This run uses the IHP SG13G2 PDK with a modified .lib file. The gates' delay, capacitance and power values were changed, so the results differ from those of the original IHP SG13G2. The other PDK files (.lef, .gds, wire RC) are unchanged.

<file path="config.mk">
export PLATFORM = ihp-sg13g2
export DESIGN_NAME = alu_exec_unit
export DESIGN_NICKNAME = d
export VERILOG_FILES = /design/src/rtl/alu_exec_unit.sv
export SDC_FILE = /design/constraint.sdc
export NUM_CORES = 1
export LEC_CHECK = 0
export BUFFER_PORTS_ARGS = -buffer_cell sg13g2_buf_2
export CAP_MARGIN = 5
export CELL_PAD_IN_SITES_DETAIL_PLACEMENT = 0
export CELL_PAD_IN_SITES_GLOBAL_PLACEMENT = 1
export CORE_ASPECT_RATIO = 1.5
export CORE_MARGIN = 20
export CORE_UTILIZATION = 53
export CTS_BUF_LIST = sg13g2_buf_8 sg13g2_buf_16
export DETAILED_ROUTE_END_ITERATION = 6
export LIB_FILES = /design/modified/sg13g2_stdcell_typ_1p20V_25C.lib
export PLACE_DENSITY = 0.93
export SYNTH_ARGS = -nofsm -noshare
export SYNTH_HDL_FRONTEND = slang
export SYNTH_SLANG_ARGS = --single-unit
</file>
<file path="constraint.sdc">
create_clock -name clk_i -period 13.9 [get_ports clk_i]
set_clock_uncertainty 0.1 [all_clocks]
set_input_delay 2.78 -clock clk_i [delete_from_list [all_inputs] [get_ports clk_i]]
set_output_delay 2.78 -clock clk_i [all_outputs]
set_load 0.02 [all_outputs]
</file>
<file path="src/rtl/alu_exec_unit.sv">
`default_nettype none
// ============================================================================
// Module   : alu_exec_unit
// Purpose  : Integer execute unit with a valid/ready request side and a
//            valid/ready result side. Single-cycle ADD/SUB/AND/XOR/SLL/SRA,
//            plus a multi-cycle radix-2 shift-add MUL (when MUL_EN = 1).
//            Undefined encodings complete as single-cycle ops flagged illegal.
// Ports    : clk_i, rst_i     - clock, synchronous active-high reset
//            valid_i/ready_o  - request handshake
//            funct_i[9:0]     - {funct7, funct3}
//            aluop_i[1:0]     - main-decoder op class
//            rs1_i, rs2_i     - operands (rs2_i already immediate-muxed)
//            valid_o/ready_i  - result handshake
//            result_o         - registered result
//            zero_o           - result_o == 0
//            illegal_o        - request had an undefined encoding
// Revision : 1.0 - initial release
// ============================================================================
module alu_exec_unit #(
    parameter int WIDTH  = 32,
    parameter bit MUL_EN = 1'b1
) (
    input  logic             clk_i,
    input  logic             rst_i,
    input  logic             valid_i,
    output logic             ready_o,
    input  logic [9:0]       funct_i,
    input  logic [1:0]       aluop_i,
    input  logic [WIDTH-1:0] rs1_i,
    input  logic [WIDTH-1:0] rs2_i,
    output logic             valid_o,
    input  logic             ready_i,
    output logic [WIDTH-1:0] result_o,
    output logic             zero_o,
    output logic             illegal_o
);

    localparam int c_sh_w  = $clog2(WIDTH);
    localparam int c_cnt_w = $clog2(WIDTH) + 1;

    localparam logic [c_cnt_w-1:0] c_cnt_load = c_cnt_w'(WIDTH);
    localparam logic [c_cnt_w-1:0] c_cnt_one  = c_cnt_w'(1);

    localparam logic [1:0] c_st_idle = 2'd0;
    localparam logic [1:0] c_st_busy = 2'd1;
    localparam logic [1:0] c_st_hold = 2'd2;

    localparam logic [2:0] c_op_add = 3'd0;
    localparam logic [2:0] c_op_sub = 3'd1;
    localparam logic [2:0] c_op_and = 3'd2;
    localparam logic [2:0] c_op_xor = 3'd3;
    localparam logic [2:0] c_op_sll = 3'd4;
    localparam logic [2:0] c_op_sra = 3'd5;
    localparam logic [2:0] c_op_mul = 3'd6;
    localparam logic [2:0] c_op_ill = 3'd7;

    logic [1:0]         r_state;
    logic [1:0]         w_state_nxt;
    logic [2:0]         w_op;
    logic [c_sh_w-1:0]  w_shamt;
    logic [WIDTH-1:0]   w_alu_res;
    logic [WIDTH-1:0]   w_acc_nxt;
    logic               w_accept;
    logic               w_last_iter;

    logic [WIDTH-1:0]   r_result;
    logic               r_zero;
    logic               r_illegal;
    logic [WIDTH-1:0]   r_acc;
    logic [WIDTH-1:0]   r_mcand;
    logic [WIDTH-1:0]   r_mplier;
    logic [c_cnt_w-1:0] r_cnt;

    // ------------------------------------------------------------------
    // Decode
    // ------------------------------------------------------------------
    always_comb begin
        w_op = c_op_ill;
        case (aluop_i)
            2'b00:   w_op = (funct_i == 10'b0100000101) ? c_op_sra : c_op_add;
            2'b01:   w_op = c_op_sub;
            default: begin
                case (funct_i)
                    10'b0000000111: w_op = c_op_and;
                    10'b0000000100: w_op = c_op_xor;
                    10'b0000000001: w_op = c_op_sll;
                    10'b0000000000: w_op = c_op_add;
                    10'b0100000000: w_op = c_op_sub;
                    10'b0000001000: w_op = MUL_EN ? c_op_mul : c_op_ill;
                    default:        w_op = c_op_ill;
                endcase
            end
        endcase
    end

    // ------------------------------------------------------------------
    // Single-cycle datapath (illegal encodings produce zero)
    // ------------------------------------------------------------------
    assign w_shamt = rs2_i[c_sh_w-1:0];

    always_comb begin
        w_alu_res = '0;
        case (w_op)
            c_op_add: w_alu_res = rs1_i + rs2_i;
            c_op_sub: w_alu_res = rs1_i - rs2_i;
            c_op_and: w_alu_res = rs1_i & rs2_i;
            c_op_xor: w_alu_res = rs1_i ^ rs2_i;
            c_op_sll: w_alu_res = rs1_i << w_shamt;
            c_op_sra: w_alu_res = $signed(rs1_i) >>> w_shamt;
            default:  w_alu_res = '0;
        endcase
    end

    // One multiplier bit per BUSY edge; the multiplicand shifts left so the
    // partial product always lines up with the accumulator.
    assign w_acc_nxt   = r_acc + (r_mplier[0] ? r_mcand : '0);
    assign w_last_iter = (r_cnt == c_cnt_one);
    assign w_accept    = valid_i && (r_state == c_st_idle);

    // ------------------------------------------------------------------
    // FSM
    // ------------------------------------------------------------------
    always_ff @(posedge clk_i) begin
        if (rst_i) begin
            r_state <= c_st_idle;
        end else begin
            r_state <= w_state_nxt;
        end
    end

    always_comb begin
        w_state_nxt = r_state;
        case (r_state)
            c_st_idle: begin
                if (w_accept) begin
                    w_state_nxt = (w_op == c_op_mul) ? c_st_busy : c_st_hold;
                end
            end
            c_st_busy: begin
                if (w_last_iter) begin
                    w_state_nxt = c_st_hold;
                end
            end
            c_st_hold: begin
                if (ready_i) begin
                    w_state_nxt = c_st_idle;
                end
            end
            default: w_state_nxt = c_st_idle;
        endcase
    end

    // ------------------------------------------------------------------
    // Result and multiplier registers
    // ------------------------------------------------------------------
    always_ff @(posedge clk_i) begin
        if (rst_i) begin
            r_result  <= '0;
            r_zero    <= 1'b0;
            r_illegal <= 1'b0;
            r_acc     <= '0;
            r_mcand   <= '0;
            r_mplier  <= '0;
            r_cnt     <= '0;
        end else if (w_accept) begin
            if (w_op == c_op_mul) begin
                r_acc    <= '0;
                r_mcand  <= rs1_i;
                r_mplier <= rs2_i;
                r_cnt    <= c_cnt_load;
            end else begin
                r_result  <= w_alu_res;
                r_zero    <= (w_alu_res == '0);
                r_illegal <= (w_op == c_op_ill);
            end
        end else if (r_state == c_st_busy) begin
            r_acc    <= w_acc_nxt;
            r_mcand  <= r_mcand << 1;
            r_mplier <= r_mplier >> 1;
            r_cnt    <= r_cnt - c_cnt_one;
            if (w_last_iter) begin
                r_result  <= w_acc_nxt;
                r_zero    <= (w_acc_nxt == '0);
                r_illegal <= 1'b0;
            end
        end
    end

    assign ready_o   = (r_state == c_st_idle);
    assign valid_o   = (r_state == c_st_hold);
    assign result_o  = r_result;
    assign zero_o    = r_zero;
    assign illegal_o = r_illegal;

endmodule
`default_nettype wire

</file>
<file path="ihp-sg13g2_excerpts/config.mk">
# From ihp-sg13g2/config.mk (excerpt)
# The design's config.mk overrides what is set with ?=.
export DONT_USE_CELLS += \
sg13g2_lgcp_1 \
sg13g2_sighold \
sg13g2_slgcp_1 \
sg13g2_dfrbp_2
export IO_PLACER_V ?= Metal2
export IO_PLACER_H ?= Metal3
export MIN_ROUTING_LAYER    ?= Metal2
export MAX_ROUTING_LAYER    ?= Metal5
</file>
<file path="ihp-sg13g2_excerpts/tech.lef">
# From ihp-sg13g2/lef/sg13g2_tech.lef (excerpt)
LAYER Metal2
  TYPE ROUTING ;
  DIRECTION VERTICAL ;
  PITCH 0.48 ;
  WIDTH 0.20 ;
END Metal2
LAYER Metal3
  TYPE ROUTING ;
  DIRECTION HORIZONTAL ;
  PITCH 0.42 ;
  WIDTH 0.20 ;
END Metal3
LAYER Metal4
  TYPE ROUTING ;
  DIRECTION VERTICAL ;
  PITCH 0.48 ;
  WIDTH 0.20 ;
END Metal4
LAYER Metal5
  TYPE ROUTING ;
  DIRECTION HORIZONTAL ;
  PITCH 0.42 ;
  WIDTH 0.20 ;
END Metal5
# From ihp-sg13g2/lef/sg13g2_stdcell.lef (excerpt)
SITE CoreSite
  CLASS CORE ;
  SIZE 0.48 BY 3.78 ;
END CoreSite
</file>
<file path="ihp-sg13g2_excerpts/setRC.tcl">
# From ihp-sg13g2/setRC.tcl (excerpt)
# kohm/um and pF/um, for estimates until the routed wires are extracted.
set_layer_rc -layer Metal2 -resistance 2.53519E-03 -capacitance 1.69121E-04
set_layer_rc -layer Metal3 -resistance 1.54329E-03 -capacitance 1.82832E-04
set_layer_rc -layer Metal4 -resistance 6.31424E-04 -capacitance 1.66454E-04
set_layer_rc -layer Metal5 -resistance 6.84051E-04 -capacitance 8.57431E-05
set_wire_rc -signal -resistance 2.07259E-03 -capacitance 1.73072E-04
set_wire_rc -clock -resistance 2.48603E-03 -capacitance 1.44812E-04
</file>
<file path="ihp-sg13g2_excerpts/modified/cells.lib">
/* Modified .lib (not the original IHP SG13G2 values) */
/* An excerpt, not the whole library; the values are the modified ones that the flow read. Cells:
   for some kinds of gate, the type with the most instances after synthesis. It also covers part of
   the worst setup path after synthesis. Some of that path's arcs have their delay table, with only
   the index points near the path's slews and loads. The other tables are samples, cut to their
   first index points. Everything else is left out. */
/* /design/modified/sg13g2_stdcell_typ_1p20V_25C.lib (modified) */
library (sg13g2_stdcell_typ_1p20V_25C) {
  delay_model : table_lookup;
  capacitive_load_unit (1,pf);
  leakage_power_unit : "1pW";
  time_unit : "1ns";
  voltage_unit : "1V";
  nom_voltage : 1.2;
  power_lut_template (POWER_7x7ds1) {
    variable_1 : input_transition_time;
    variable_2 : total_output_net_capacitance;
  }
  lu_table_template (TIMING_DELAY_7x7ds1) {
    variable_1 : input_net_transition;
    variable_2 : total_output_net_capacitance;
  }
  power_lut_template (passive_POWER_7x1ds1) {
    variable_1 : input_transition_time;
  }
  cell (sg13g2_a21oi_1) {
    area : 9.072;
    cell_leakage_power : 214.072;
    pin (Y) {
      direction : "output";
      function : "!((A1*A2)+B1)";
      timing () {
        related_pin : "A1";
        timing_sense : negative_unate;
        timing_type : combinational;
        cell_rise (TIMING_DELAY_7x7ds1) {
          index_1 ("0.0186, 0.0966");
          index_2 ("0.001, 0.0234");
          values ( \
            "0.0464411, 0.176916", \
            "0.0719213, 0.20905" \
          );
        }
      }
    }
    pin (A1) {
      direction : "input";
      capacitance : 0.00434004;
    }
    pin (A2) {
      direction : "input";
      capacitance : 0.00439127;
    }
    pin (B1) {
      direction : "input";
      capacitance : 0.00414474;
    }
  }
  cell (sg13g2_and2_1) {
    area : 9.072;
    cell_leakage_power : 319.255;
    pin (X) {
      direction : "output";
      function : "(A*B)";
      timing () {
        related_pin : "A";
        timing_sense : positive_unate;
        timing_type : combinational;
        cell_rise (TIMING_DELAY_7x7ds1) {
          index_1 ("0.0186, 0.0966, 0.174");
          index_2 ("0.001, 0.0234");
          values ( \
            "0.109391, 0.222885", \
            "0.162504, 0.277604", \
            "0.197358, 0.313822" \
          );
        }
      }
    }
    pin (A) {
      direction : "input";
      capacitance : 0.00282224;
    }
    pin (B) {
      direction : "input";
      capacitance : 0.00281509;
    }
  }
  cell (sg13g2_buf_1) {
    area : 7.2576;
    cell_leakage_power : 125.761;
    pin (X) {
      direction : "output";
      function : "A";
      internal_power () {
        related_pin : "A";
        rise_power (POWER_7x7ds1) {
          index_1 ("0.0186, 0.0966, 0.174");
          index_2 ("0.001, 0.0234, 0.039");
          values ( \
            "0.00902878, 0.00967658, 0.00965995", \
            "0.00860002, 0.00913099, 0.00925234", \
            "0.00866004, 0.00904956, 0.00906318" \
          );
        }
      }
    }
    pin (A) {
      direction : "input";
      capacitance : 0.00230866;
    }
  }
  cell (sg13g2_buf_2) {
    area : 9.072;
    pin (X) {
      direction : "output";
      function : "A";
      timing () {
        related_pin : "A";
        timing_sense : positive_unate;
        timing_type : combinational;
        cell_rise (TIMING_DELAY_7x7ds1) {
          index_1 ("0.0186, 0.0966, 0.174, 0.3294, 0.6408");
          index_2 ("0.001, 0.0468, 0.078");
          values ( \
            "0.0571897, 0.128726, 0.173366", \
            "0.0953786, 0.168017, 0.212609", \
            "0.120088, 0.194238, 0.238897", \
            "0.155848, 0.234311, 0.278244", \
            "0.204956, 0.293504, 0.336975" \
          );
        }
      }
    }
    pin (A) {
      direction : "input";
      capacitance : 0.00267165;
    }
  }
  cell (sg13g2_dfrbpq_1) {
    area : 48.9888;
    cell_leakage_power : 939.349;
    pin (Q) {
      direction : "output";
      function : "IQ";
      timing () {
        related_pin : "CLK";
        timing_sense : non_unate;
        timing_type : rising_edge;
        cell_rise (TIMING_DELAY_7x7ds1) {
          index_1 ("0.0186, 0.0966");
          index_2 ("0.001, 0.0234, 0.039");
          values ( \
            "0.17038, 0.241496, 0.28871", \
            "0.211332, 0.283075, 0.330416" \
          );
        }
      }
    }
    pin (CLK) {
      direction : "input";
      capacitance : 0.00371137;
      internal_power () {
        rise_power (passive_POWER_7x1ds1) {
          index_1 ("0.0186, 0.0966, 0.174");
          values ( \
            "0.0154655, 0.0149247, 0.0149617" \
          );
        }
      }
    }
    pin (D) {
      direction : "input";
      capacitance : 0.00190229;
    }
    pin (RESET_B) {
      direction : "input";
      capacitance : 0.00681612;
    }
    ff (IQ,IQN) {
      clear : "RESET_B'";
      clocked_on : "CLK";
      next_state : "D";
    }
  }
  cell (sg13g2_inv_1) {
    area : 5.4432;
    cell_leakage_power : 81.2741;
    pin (Y) {
      direction : "output";
      function : "!(A)";
      timing () {
        related_pin : "A";
        timing_sense : negative_unate;
        timing_type : combinational;
        cell_rise (TIMING_DELAY_7x7ds1) {
          index_1 ("0.0186, 0.0966");
          index_2 ("0.001, 0.0234");
          values ( \
            "0.0341374, 0.140929", \
            "0.0661234, 0.211449" \
          );
        }
      }
    }
    pin (A) {
      direction : "input";
      capacitance : 0.00338359;
    }
  }
  cell (sg13g2_mux2_1) {
    area : 18.144;
    cell_leakage_power : 401.533;
    pin (X) {
      direction : "output";
      function : "(!S*A0)+(S*A1)";
      timing () {
        related_pin : "A0";
        timing_sense : positive_unate;
        timing_type : combinational;
        cell_rise (TIMING_DELAY_7x7ds1) {
          index_1 ("0.0186, 0.0966");
          index_2 ("0.001, 0.0234");
          values ( \
            "0.0940926, 0.1782", \
            "0.136389, 0.220893" \
          );
        }
      }
    }
    pin (A0) {
      direction : "input";
      capacitance : 0.00278055;
    }
    pin (A1) {
      direction : "input";
      capacitance : 0.00288461;
    }
    pin (S) {
      direction : "input";
      capacitance : 0.00505031;
    }
  }
  cell (sg13g2_nand2_1) {
    area : 7.2576;
    cell_leakage_power : 164.116;
    pin (Y) {
      direction : "output";
      function : "!(A*B)";
      timing () {
        related_pin : "A";
        timing_sense : negative_unate;
        timing_type : combinational;
        cell_fall (TIMING_DELAY_7x7ds1) {
          index_1 ("0.174, 0.3294");
          index_2 ("0.001, 0.0234");
          values ( \
            "0.106552, 0.325941", \
            "0.135001, 0.416591" \
          );
        }
      }
    }
    pin (A) {
      direction : "input";
      capacitance : 0.00334768;
    }
    pin (B) {
      direction : "input";
      capacitance : 0.00345462;
    }
  }
  cell (sg13g2_nand4_1) {
    area : 10.8864;
    pin (Y) {
      direction : "output";
      function : "!(A*B*C*D)";
      timing () {
        related_pin : "B";
        timing_sense : negative_unate;
        timing_type : combinational;
        cell_fall (TIMING_DELAY_7x7ds1) {
          index_1 ("0.0186, 0.0966, 0.174, 0.3294");
          index_2 ("0.001, 0.0234");
          values ( \
            "0.115382, 0.403701", \
            "0.157309, 0.455585", \
            "0.187168, 0.504784", \
            "0.230312, 0.594261" \
          );
        }
      }
      timing () {
        related_pin : "D";
        timing_sense : negative_unate;
        timing_type : combinational;
        cell_fall (TIMING_DELAY_7x7ds1) {
          index_1 ("0.0186, 0.0966, 0.174");
          index_2 ("0.001, 0.0234");
          values ( \
            "0.134389, 0.422642", \
            "0.176246, 0.469776", \
            "0.20493, 0.507766" \
          );
        }
      }
    }
    pin (A) {
      direction : "input";
      capacitance : 0.00333039;
    }
    pin (B) {
      direction : "input";
      capacitance : 0.00349199;
    }
    pin (C) {
      direction : "input";
      capacitance : 0.00351372;
    }
    pin (D) {
      direction : "input";
      capacitance : 0.00347923;
    }
  }
  cell (sg13g2_nor2_1) {
    area : 7.2576;
    cell_leakage_power : 109.459;
    pin (Y) {
      direction : "output";
      function : "!(A+B)";
    }
    pin (A) {
      direction : "input";
      capacitance : 0.00288865;
    }
    pin (B) {
      direction : "input";
      capacitance : 0.00277311;
    }
  }
  cell (sg13g2_nor4_1) {
    area : 10.8864;
    pin (Y) {
      direction : "output";
      function : "!(A+B+C+D)";
      timing () {
        related_pin : "D";
        timing_sense : negative_unate;
        timing_type : combinational;
        cell_rise (TIMING_DELAY_7x7ds1) {
          index_1 ("0.0186, 0.0966, 0.174");
          index_2 ("0.001, 0.0234, 0.039");
          values ( \
            "0.0762722, 0.364532, 0.560778", \
            "0.102442, 0.391791, 0.588955", \
            "0.122769, 0.42079, 0.617787" \
          );
        }
      }
    }
    pin (A) {
      direction : "input";
      capacitance : 0.00283741;
    }
    pin (B) {
      direction : "input";
      capacitance : 0.00285285;
    }
    pin (C) {
      direction : "input";
      capacitance : 0.00282371;
    }
    pin (D) {
      direction : "input";
      capacitance : 0.00269096;
    }
  }
  cell (sg13g2_o21ai_1) {
    area : 9.072;
    cell_leakage_power : 162.099;
    pin (Y) {
      direction : "output";
      function : "!((A1+A2)*B1)";
      timing () {
        related_pin : "A1";
        timing_sense : negative_unate;
        timing_type : combinational;
        cell_fall (TIMING_DELAY_7x7ds1) {
          index_1 ("0.174, 0.3294, 0.6408");
          index_2 ("0.001, 0.0234");
          values ( \
            "0.111459, 0.25581", \
            "0.138223, 0.315641", \
            "0.170614, 0.407288" \
          );
        }
      }
      internal_power () {
        related_pin : "B1";
        rise_power (POWER_7x7ds1) {
          index_1 ("0.0186, 0.0966, 0.174");
          index_2 ("0.001, 0.0234");
          values ( \
            "0.00144996, 0.00188966", \
            "0.00131865, 0.00168758", \
            "0.0014456, 0.00156373" \
          );
        }
      }
    }
    pin (A1) {
      direction : "input";
      capacitance : 0.00354013;
    }
    pin (A2) {
      direction : "input";
      capacitance : 0.00350763;
    }
    pin (B1) {
      direction : "input";
      capacitance : 0.00337011;
    }
  }
  cell (sg13g2_or2_1) {
    area : 9.072;
    cell_leakage_power : 136.725;
    pin (X) {
      direction : "output";
      function : "(A+B)";
    }
    pin (A) {
      direction : "input";
      capacitance : 0.00239469;
    }
    pin (B) {
      direction : "input";
      capacitance : 0.00222821;
    }
  }
  cell (sg13g2_or4_1) {
    area : 14.5152;
    pin (X) {
      direction : "output";
      function : "(A+B+C+D)";
      timing () {
        related_pin : "D";
        timing_sense : positive_unate;
        timing_type : combinational;
        cell_fall (TIMING_DELAY_7x7ds1) {
          index_1 ("0.0966, 0.174, 0.3294");
          index_2 ("0.001, 0.0234");
          values ( \
            "0.166576, 0.253652", \
            "0.190548, 0.278023", \
            "0.228767, 0.317814" \
          );
        }
      }
    }
    pin (A) {
      direction : "input";
      capacitance : 0.00251021;
    }
    pin (B) {
      direction : "input";
      capacitance : 0.00242224;
    }
    pin (C) {
      direction : "input";
      capacitance : 0.00239046;
    }
    pin (D) {
      direction : "input";
      capacitance : 0.00231082;
    }
  }
  cell (sg13g2_tiehi) {
    area : 7.2576;
    cell_leakage_power : 81.2925;
    pin (L_HI) {
      direction : "output";
      function : "1";
    }
  }
  cell (sg13g2_xnor2_1) {
    area : 14.5152;
    cell_leakage_power : 473.284;
    pin (Y) {
      direction : "output";
      function : "!(A^B)";
      timing () {
        related_pin : "A";
        timing_sense : non_unate;
        timing_type : combinational;
        cell_rise (TIMING_DELAY_7x7ds1) {
          index_1 ("0.0186, 0.0966");
          index_2 ("0.001, 0.0234");
          values ( \
            "0.0772425, 0.264709", \
            "0.116352, 0.310388" \
          );
        }
      }
    }
    pin (A) {
      direction : "input";
      capacitance : 0.00539692;
    }
    pin (B) {
      direction : "input";
      capacitance : 0.00488478;
    }
  }
}
</file>
# results with the modified .lib
Use of the excerpt's cells after synthesis
Cells by type: buf_1 (count 316, area of all instances 2293.4 um2); nor2_1 (count 289, area of all instances 2097.4 um2); o21ai_1 (count 245, area of all instances 2222.6 um2); nand2_1 (count 230, area of all instances 1669.2 um2); a21oi_1 (count 190, area of all instances 1723.7 um2); dfrbpq_1 (count 138, area of all instances 6760.5 um2); and2_1 (count 125, area of all instances 1134.0 um2); xnor2_1 (count 107, area of all instances 1553.1 um2); mux2_1 (count 82, area of all instances 1487.8 um2); inv_1 (count 71, area of all instances 386.5 um2); buf_2 (count 39, area of all instances 353.8 um2); nand4_1 (count 29, area of all instances 315.7 um2); or2_1 (count 24, area of all instances 217.7 um2); nor4_1 (count 22, area of all instances 239.5 um2); or4_1 (count 12, area of all instances 174.2 um2); tiehi (count 1, area of all instances 7.3 um2); types not in the excerpt (22) (count 642, area of all instances 8735.1 um2); total (count 2562, area of all instances 31371.6 um2).

Cell delays on the worst setup path before layout
Ideal clock, no wire load.

Path type: input to register. Input arrival: 2.7800 ns.

Arc by arc: buf_2 (pins A->X, edge in and out rise->rise, input slew 0.0000 ns, load 0.0118 pF, arc delay 0.0649 ns); buf_4 (pins A->X, edge in and out rise->rise, input slew 0.0359 ns, load 0.0606 pF, arc delay 0.1315 ns); buf_1 (pins A->X, edge in and out rise->rise, input slew 0.0775 ns, load 0.0833 pF, arc delay 0.3142 ns); buf_1 (pins A->X, edge in and out rise->rise, input slew 0.3525 ns, load 0.0652 pF, arc delay 0.3288 ns); buf_2 (pins A->X, edge in and out rise->rise, input slew 0.2790 ns, load 0.0597 pF, arc delay 0.2396 ns); buf_1 (pins A->X, edge in and out rise->rise, input slew 0.1352 ns, load 0.0774 pF, arc delay 0.3166 ns); buf_1 (pins A->X, edge in and out rise->rise, input slew 0.3280 ns, load 0.0764 pF, arc delay 0.3566 ns); o21ai_1 (pins A1->Y, edge in and out rise->fall, input slew 0.3247 ns, load 0.0026 pF, arc delay 0.1500 ns); nor4_1 (pins D->Y, edge in and out fall->rise, input slew 0.0900 ns, load 0.0063 pF, arc delay 0.1681 ns); nand2_1 (pins A->Y, edge in and out rise->fall, input slew 0.1835 ns, load 0.0027 pF, arc delay 0.1250 ns); nor3_1 (pins C->Y, edge in and out fall->rise, input slew 0.0919 ns, load 0.0036 pF, arc delay 0.1096 ns); nand4_1 (pins D->Y, edge in and out rise->fall, input slew 0.1027 ns, load 0.0022 pF, arc delay 0.1944 ns); or4_1 (pins D->X, edge in and out fall->fall, input slew 0.1380 ns, load 0.0026 pF, arc delay 0.1856 ns); nor4_1 (pins D->Y, edge in and out fall->rise, input slew 0.0418 ns, load 0.0036 pF, arc delay 0.1182 ns); nand2b_1 (pins B->Y, edge in and out rise->fall, input slew 0.1389 ns, load 0.0028 pF, arc delay 0.1269 ns); nor4_1 (pins C->Y, edge in and out fall->rise, input slew 0.0721 ns, load 0.0036 pF, arc delay 0.1554 ns); nand4_1 (pins B->Y, edge in and out rise->fall, input slew 0.1442 ns, load 0.0028 pF, arc delay 0.2008 ns); nor4_1 (pins C->Y, edge in and out fall->rise, input slew 0.1359 ns, load 0.0036 pF, arc delay 0.1734 ns); nand4_1 (pins D->Y, edge in and out rise->fall, input slew 0.1427 ns, load 0.0034 pF, arc delay 0.2260 ns); o21ai_1 (pins A1->Y, edge in and out fall->rise, input slew 0.1541 ns, load 0.0019 pF, arc delay 0.1436 ns).

Arrival time: 6.6092 ns. Required time: 13.6506 ns. Path slack: 7.0414 ns.

# results with the modified .lib
==> impl_metrics.csv <==
group,metric,value,unit
min_path,min_to,"result_o[3]",
power_and_ir_drop,vdd_drop_max,1.79,mV
synth,yosys.area.top_type_share,0.215,
cts,cts_max_level,5,
worst_setup_path,rrSetupSlack,8.32,ns
worst_setup_path,crit-reg2reg-launch,"r_mplier[0]",
cts,post_cts_resize_count,0,
sta,max_freq,0.122,GHz
cts,holdBufCountCts,0,
grt,globalRoute.totalOverflow,0,
cts,later_pin_clock_latency_in_the_skew_report,0.32,ns
final_layout,filler_cell_count,3304,
detailed_routing,drt_drc_violations_left,0,
status,violations,"fanout limit",
status,outcome,"finished, violations left",
synth,synth_cell_types,38,
cts,post-cts-setup-buffer-count,0,
grt,track_usage,0.139,
placed_design,dp.final_hpwl,71900,um
sta,final_hold_viol_count,0,
synth,ys_ff_latch,138,
power_and_ir_drop,swShare,0.185,
detailed_routing,antenna_left,0,
synth,synthFlopType,"sg13g2_dfrbpq_1",
detailed_routing,detailroute.via_count,19963,
floorplan,io_pins,116,
worst_setup_path,setup.worst_path.start_class,"primary input",
power_and_ir_drop,switching_pwr,0.000390,W
grt,grt_first_pass_wirelength,129000,um
sta,maxSlewHeadroom,0.640,
synth,synth.yosys.warnings,1,
min_path,hold-path-cell-count,2,
power_and_ir_drop,share_clk_of_total_power,0.478,
min_path,hp-start,"result_o[3]",
detailed_routing,firstDrtPassIters,5,
detailed_routing,detailroute.wirelength.metal4,11700,um
floorplan,number_of_well_taps,0,
cts,cts-root-buf,"sg13g2_buf_16",
floorplan,die_height,338,um
cts,tritoncts,"done",
power_and_ir_drop,report.power.total,0.00211,W
final_layout,finalNetCount,2848,
grt,pin_count_of_the_biggest_net_entering_global_routing,17,
power_and_ir_drop,seq_power_share,0.364,
sta,timing.final.crit_share,0.591,
sta,drv_fanout,1,
final_layout,num_antenna_cells,0,
floorplan,core,0.0584,sq mm
sta,final.setup.tns,0,ns
synth,syn-cell-area,0.0314,sq mm
detailed_routing,routed_wire_length,86800,um
final_layout,synthToLayoutAreaGrowth,10.6,%
worst_setup_path,worstRegToRegCells,22,
placed_design,gpl.final_weighted_congestion,0.581,
sta,worst_tran_pin_value,0.902,ns
floorplan,row_count,78,
worst_setup_path,critical_path_class,"primary input to register",
sta,finalSetupViolations,0,
synth,synthTopCellsByCount,"sg13g2_buf_1, sg13g2_nor2_1, sg13g2_o21ai_1, sg13g2_nand2_1, sg13g2_a21oi_1",
cts,cts_buffers,49,
min_path,min_path_type,"register to register",
sta,period_needed,8.21,ns
synth,postSynthCellCount,2562,
detailed_routing,metal2_length,43000,um
worst_setup_path,r2r-end,"zero_o",
grt,antenna_found_initial,0,
sta,drv_slew,0,
power_and_ir_drop,leakage_power_figure,2400,nW
grt,number_of_global_route_vias_before_repair,17914,
detailed_routing,vias_per_cell,7.19,
detailed_routing,wl_metal3,31900,um
synth,netlist_top_cells_area,"sg13g2_dfrbpq_1, sg13g2_buf_1, sg13g2_o21ai_1",
synth,synth.avg_cell_area,12.2,sq um
placed_design,buffer_ports.inserted,115,
cts,cts.reportedPaths.clkPinSlew,0.02,ns
power_and_ir_drop,cellInternalPower,0.00172,W
final_layout,postLayoutCoreUtil,0.594,
floorplan,die-width,239,um
floorplan,initial_core_util,0.537,
detailed_routing,wl_per_cell,31.3,um
synth,yosys.cell_count.top_type,"sg13g2_buf_1",
power_and_ir_drop,cellPowerDensity,60.8,mW/mm^2
detailed_routing,initialDrtViolationCount,1813,
cts,clk_path_buf_depth,3,
run,max_cap_violations,0,
synth,sequential_area_share_after_synthesis,0.215,
power_and_ir_drop,share_comb_of_total_power,0.158,
worst_setup_path,crit_fanout,8,
worst_setup_path,cp.arrival,8.24,ns
final_layout,layout-drive-gt1-share,0.0645,
sta,rsz0062_at_grt,"no",
synth,synth_largest_area_cell,"sg13g2_dfrbpq_1",
worst_setup_path,critPathCaptureType,"register",
cts,tritoncts_num_sinks,138,
worst_setup_path,cp.required,13.94,ns
floorplan,floorplan.die_area,0.0807,sq mm
## sequential cells by signal, summed over array words and instances (netlist names)
name	flops
r_state	2
r_mcand	32
r_cnt	6
result_o	32
illegal_o	1
r_mplier	32
zero_o	1
r_acc	32
## layout make-up
type / count / area (sq um) / share of cell area
Tie cell: 138 / 1000 / 0.0289
Clock buffer: 49 / 2220 / 0.0640
Clock inverter: 10 / 54.4 / 0.00157
Sequential cell: 138 / 6760 / 0.195
Inverter: 73 / 401 / 0.0116
Timing Repair Buffer: 394 / 3070 / 0.0884
Multi-Input combinational cell: 1974 / 21200 / 0.611
## power groups by stage
stage	clock network, W	registers (W)	logic [W]
after floorplan	0	0.000777	0.000248
after global placement	0	0.000774	0.000320
after detailed placement	0	0.000774	0.000325
after CTS	0.00101	0.000769	0.000326
after global routing	0.00103	0.000769	0.000355
final	0.00101	0.000769	0.000333
## cells by family after synthesis
family | share of synthesized area
and+or+nand+nor | 0.289
xor gates and xnor gates | 0.0648
muxes | 0.111
AOI/OAI and AO/OA | 0.211
buffers and inverters | 0.109
other | 0.000231
DFF | 0.215
## critical path, cell delays in order
cell and delay [ns]:
sg13g2_buf_2 0.11, sg13g2_nor4_2 0.47, sg13g2_and4_1 0.61, sg13g2_nand4_1 0.47, sg13g2_nor3_2 0.22, sg13g2_a21oi_2 0.10, sg13g2_xnor2_1 0.24, sg13g2_buf_1 0.23
sg13g2_o21ai_1 0.14, sg13g2_nand4_1 0.18, sg13g2_nand4_1 0.25, sg13g2_nand3_1 0.24, sg13g2_nand4_1 0.23, sg13g2_o21ai_1 0.42, sg13g2_a221oi_1 0.31, sg13g2_or3_2 0.26
sg13g2_a21oi_2 0.14, sg13g2_xnor2_1 0.17, sg13g2_a221oi_1 0.25, sg13g2_nand4_1 0.25, sg13g2_o21ai_1 0.16
## metrics by stage
step	cells	hold slack, ns	setup WS, ns	instance area (sq um)
floorplan	2699	0.213	7.04	32400
global placement	2717	0.223	5.70	32400
detailed placement	2717	0.225	5.57	32400
CTS	2776	0.233	5.89	34700
global route	2776	0.254	5.29	34700
finish	2776	0.238	5.69	34700
## cells in the final DEF, fill, tap and decap left out, types with 82 or more instances in the layout
cell | synthesis | layout
sg13g2_a221oi_1 | 101 | 101
sg13g2_tiehi | 1 | 138
sg13g2_xnor2_1 | 107 | 107
sg13g2_nor3_1 | 122 | 122
sg13g2_a21oi_1 | 190 | 190
sg13g2_nand2_1 | 230 | 230
sg13g2_dfrbpq_1 | 138 | 138
sg13g2_nand3_1 | 91 | 91
sg13g2_buf_2 | 39 | 115
sg13g2_nor2_1 | 289 | 289
sg13g2_and2_1 | 125 | 125
sg13g2_o21ai_1 | 245 | 245
sg13g2_mux2_1 | 82 | 82
sg13g2_buf_1 | 316 | 279
## how the worst max path moves through the flow
| stage | endpoint | slack (ns) | cells after the start | from |
|---|---|---|---|---|
| finish | zero_o | 5.69 | 21 | rs2_i[3] |
| floorplan | zero_o | 7.04 | 20 | rs2_i[0] |
| detailed placement | zero_o | 5.57 | 20 | rs2_i[3] |
| global route | zero_o | 5.29 | 21 | funct_i[6] |
| global placement | zero_o | 5.70 | 20 | rs2_i[3] |
| CTS | zero_o | 5.89 | 25 | funct_i[2] |
## per-layer routing
metal | part of all wire | global-route usage | vias to the layer above
Metal2 | 0.50 | 0.382 | 9219
Metal4 | 0.14 | 0.0219 | 14
Metal3 | 0.37 | 0.177 | 1372
Metal5 | 0.0014 | 0 | -
Metal1 | - | - | 9358
(Power assumes the default switching activity.)
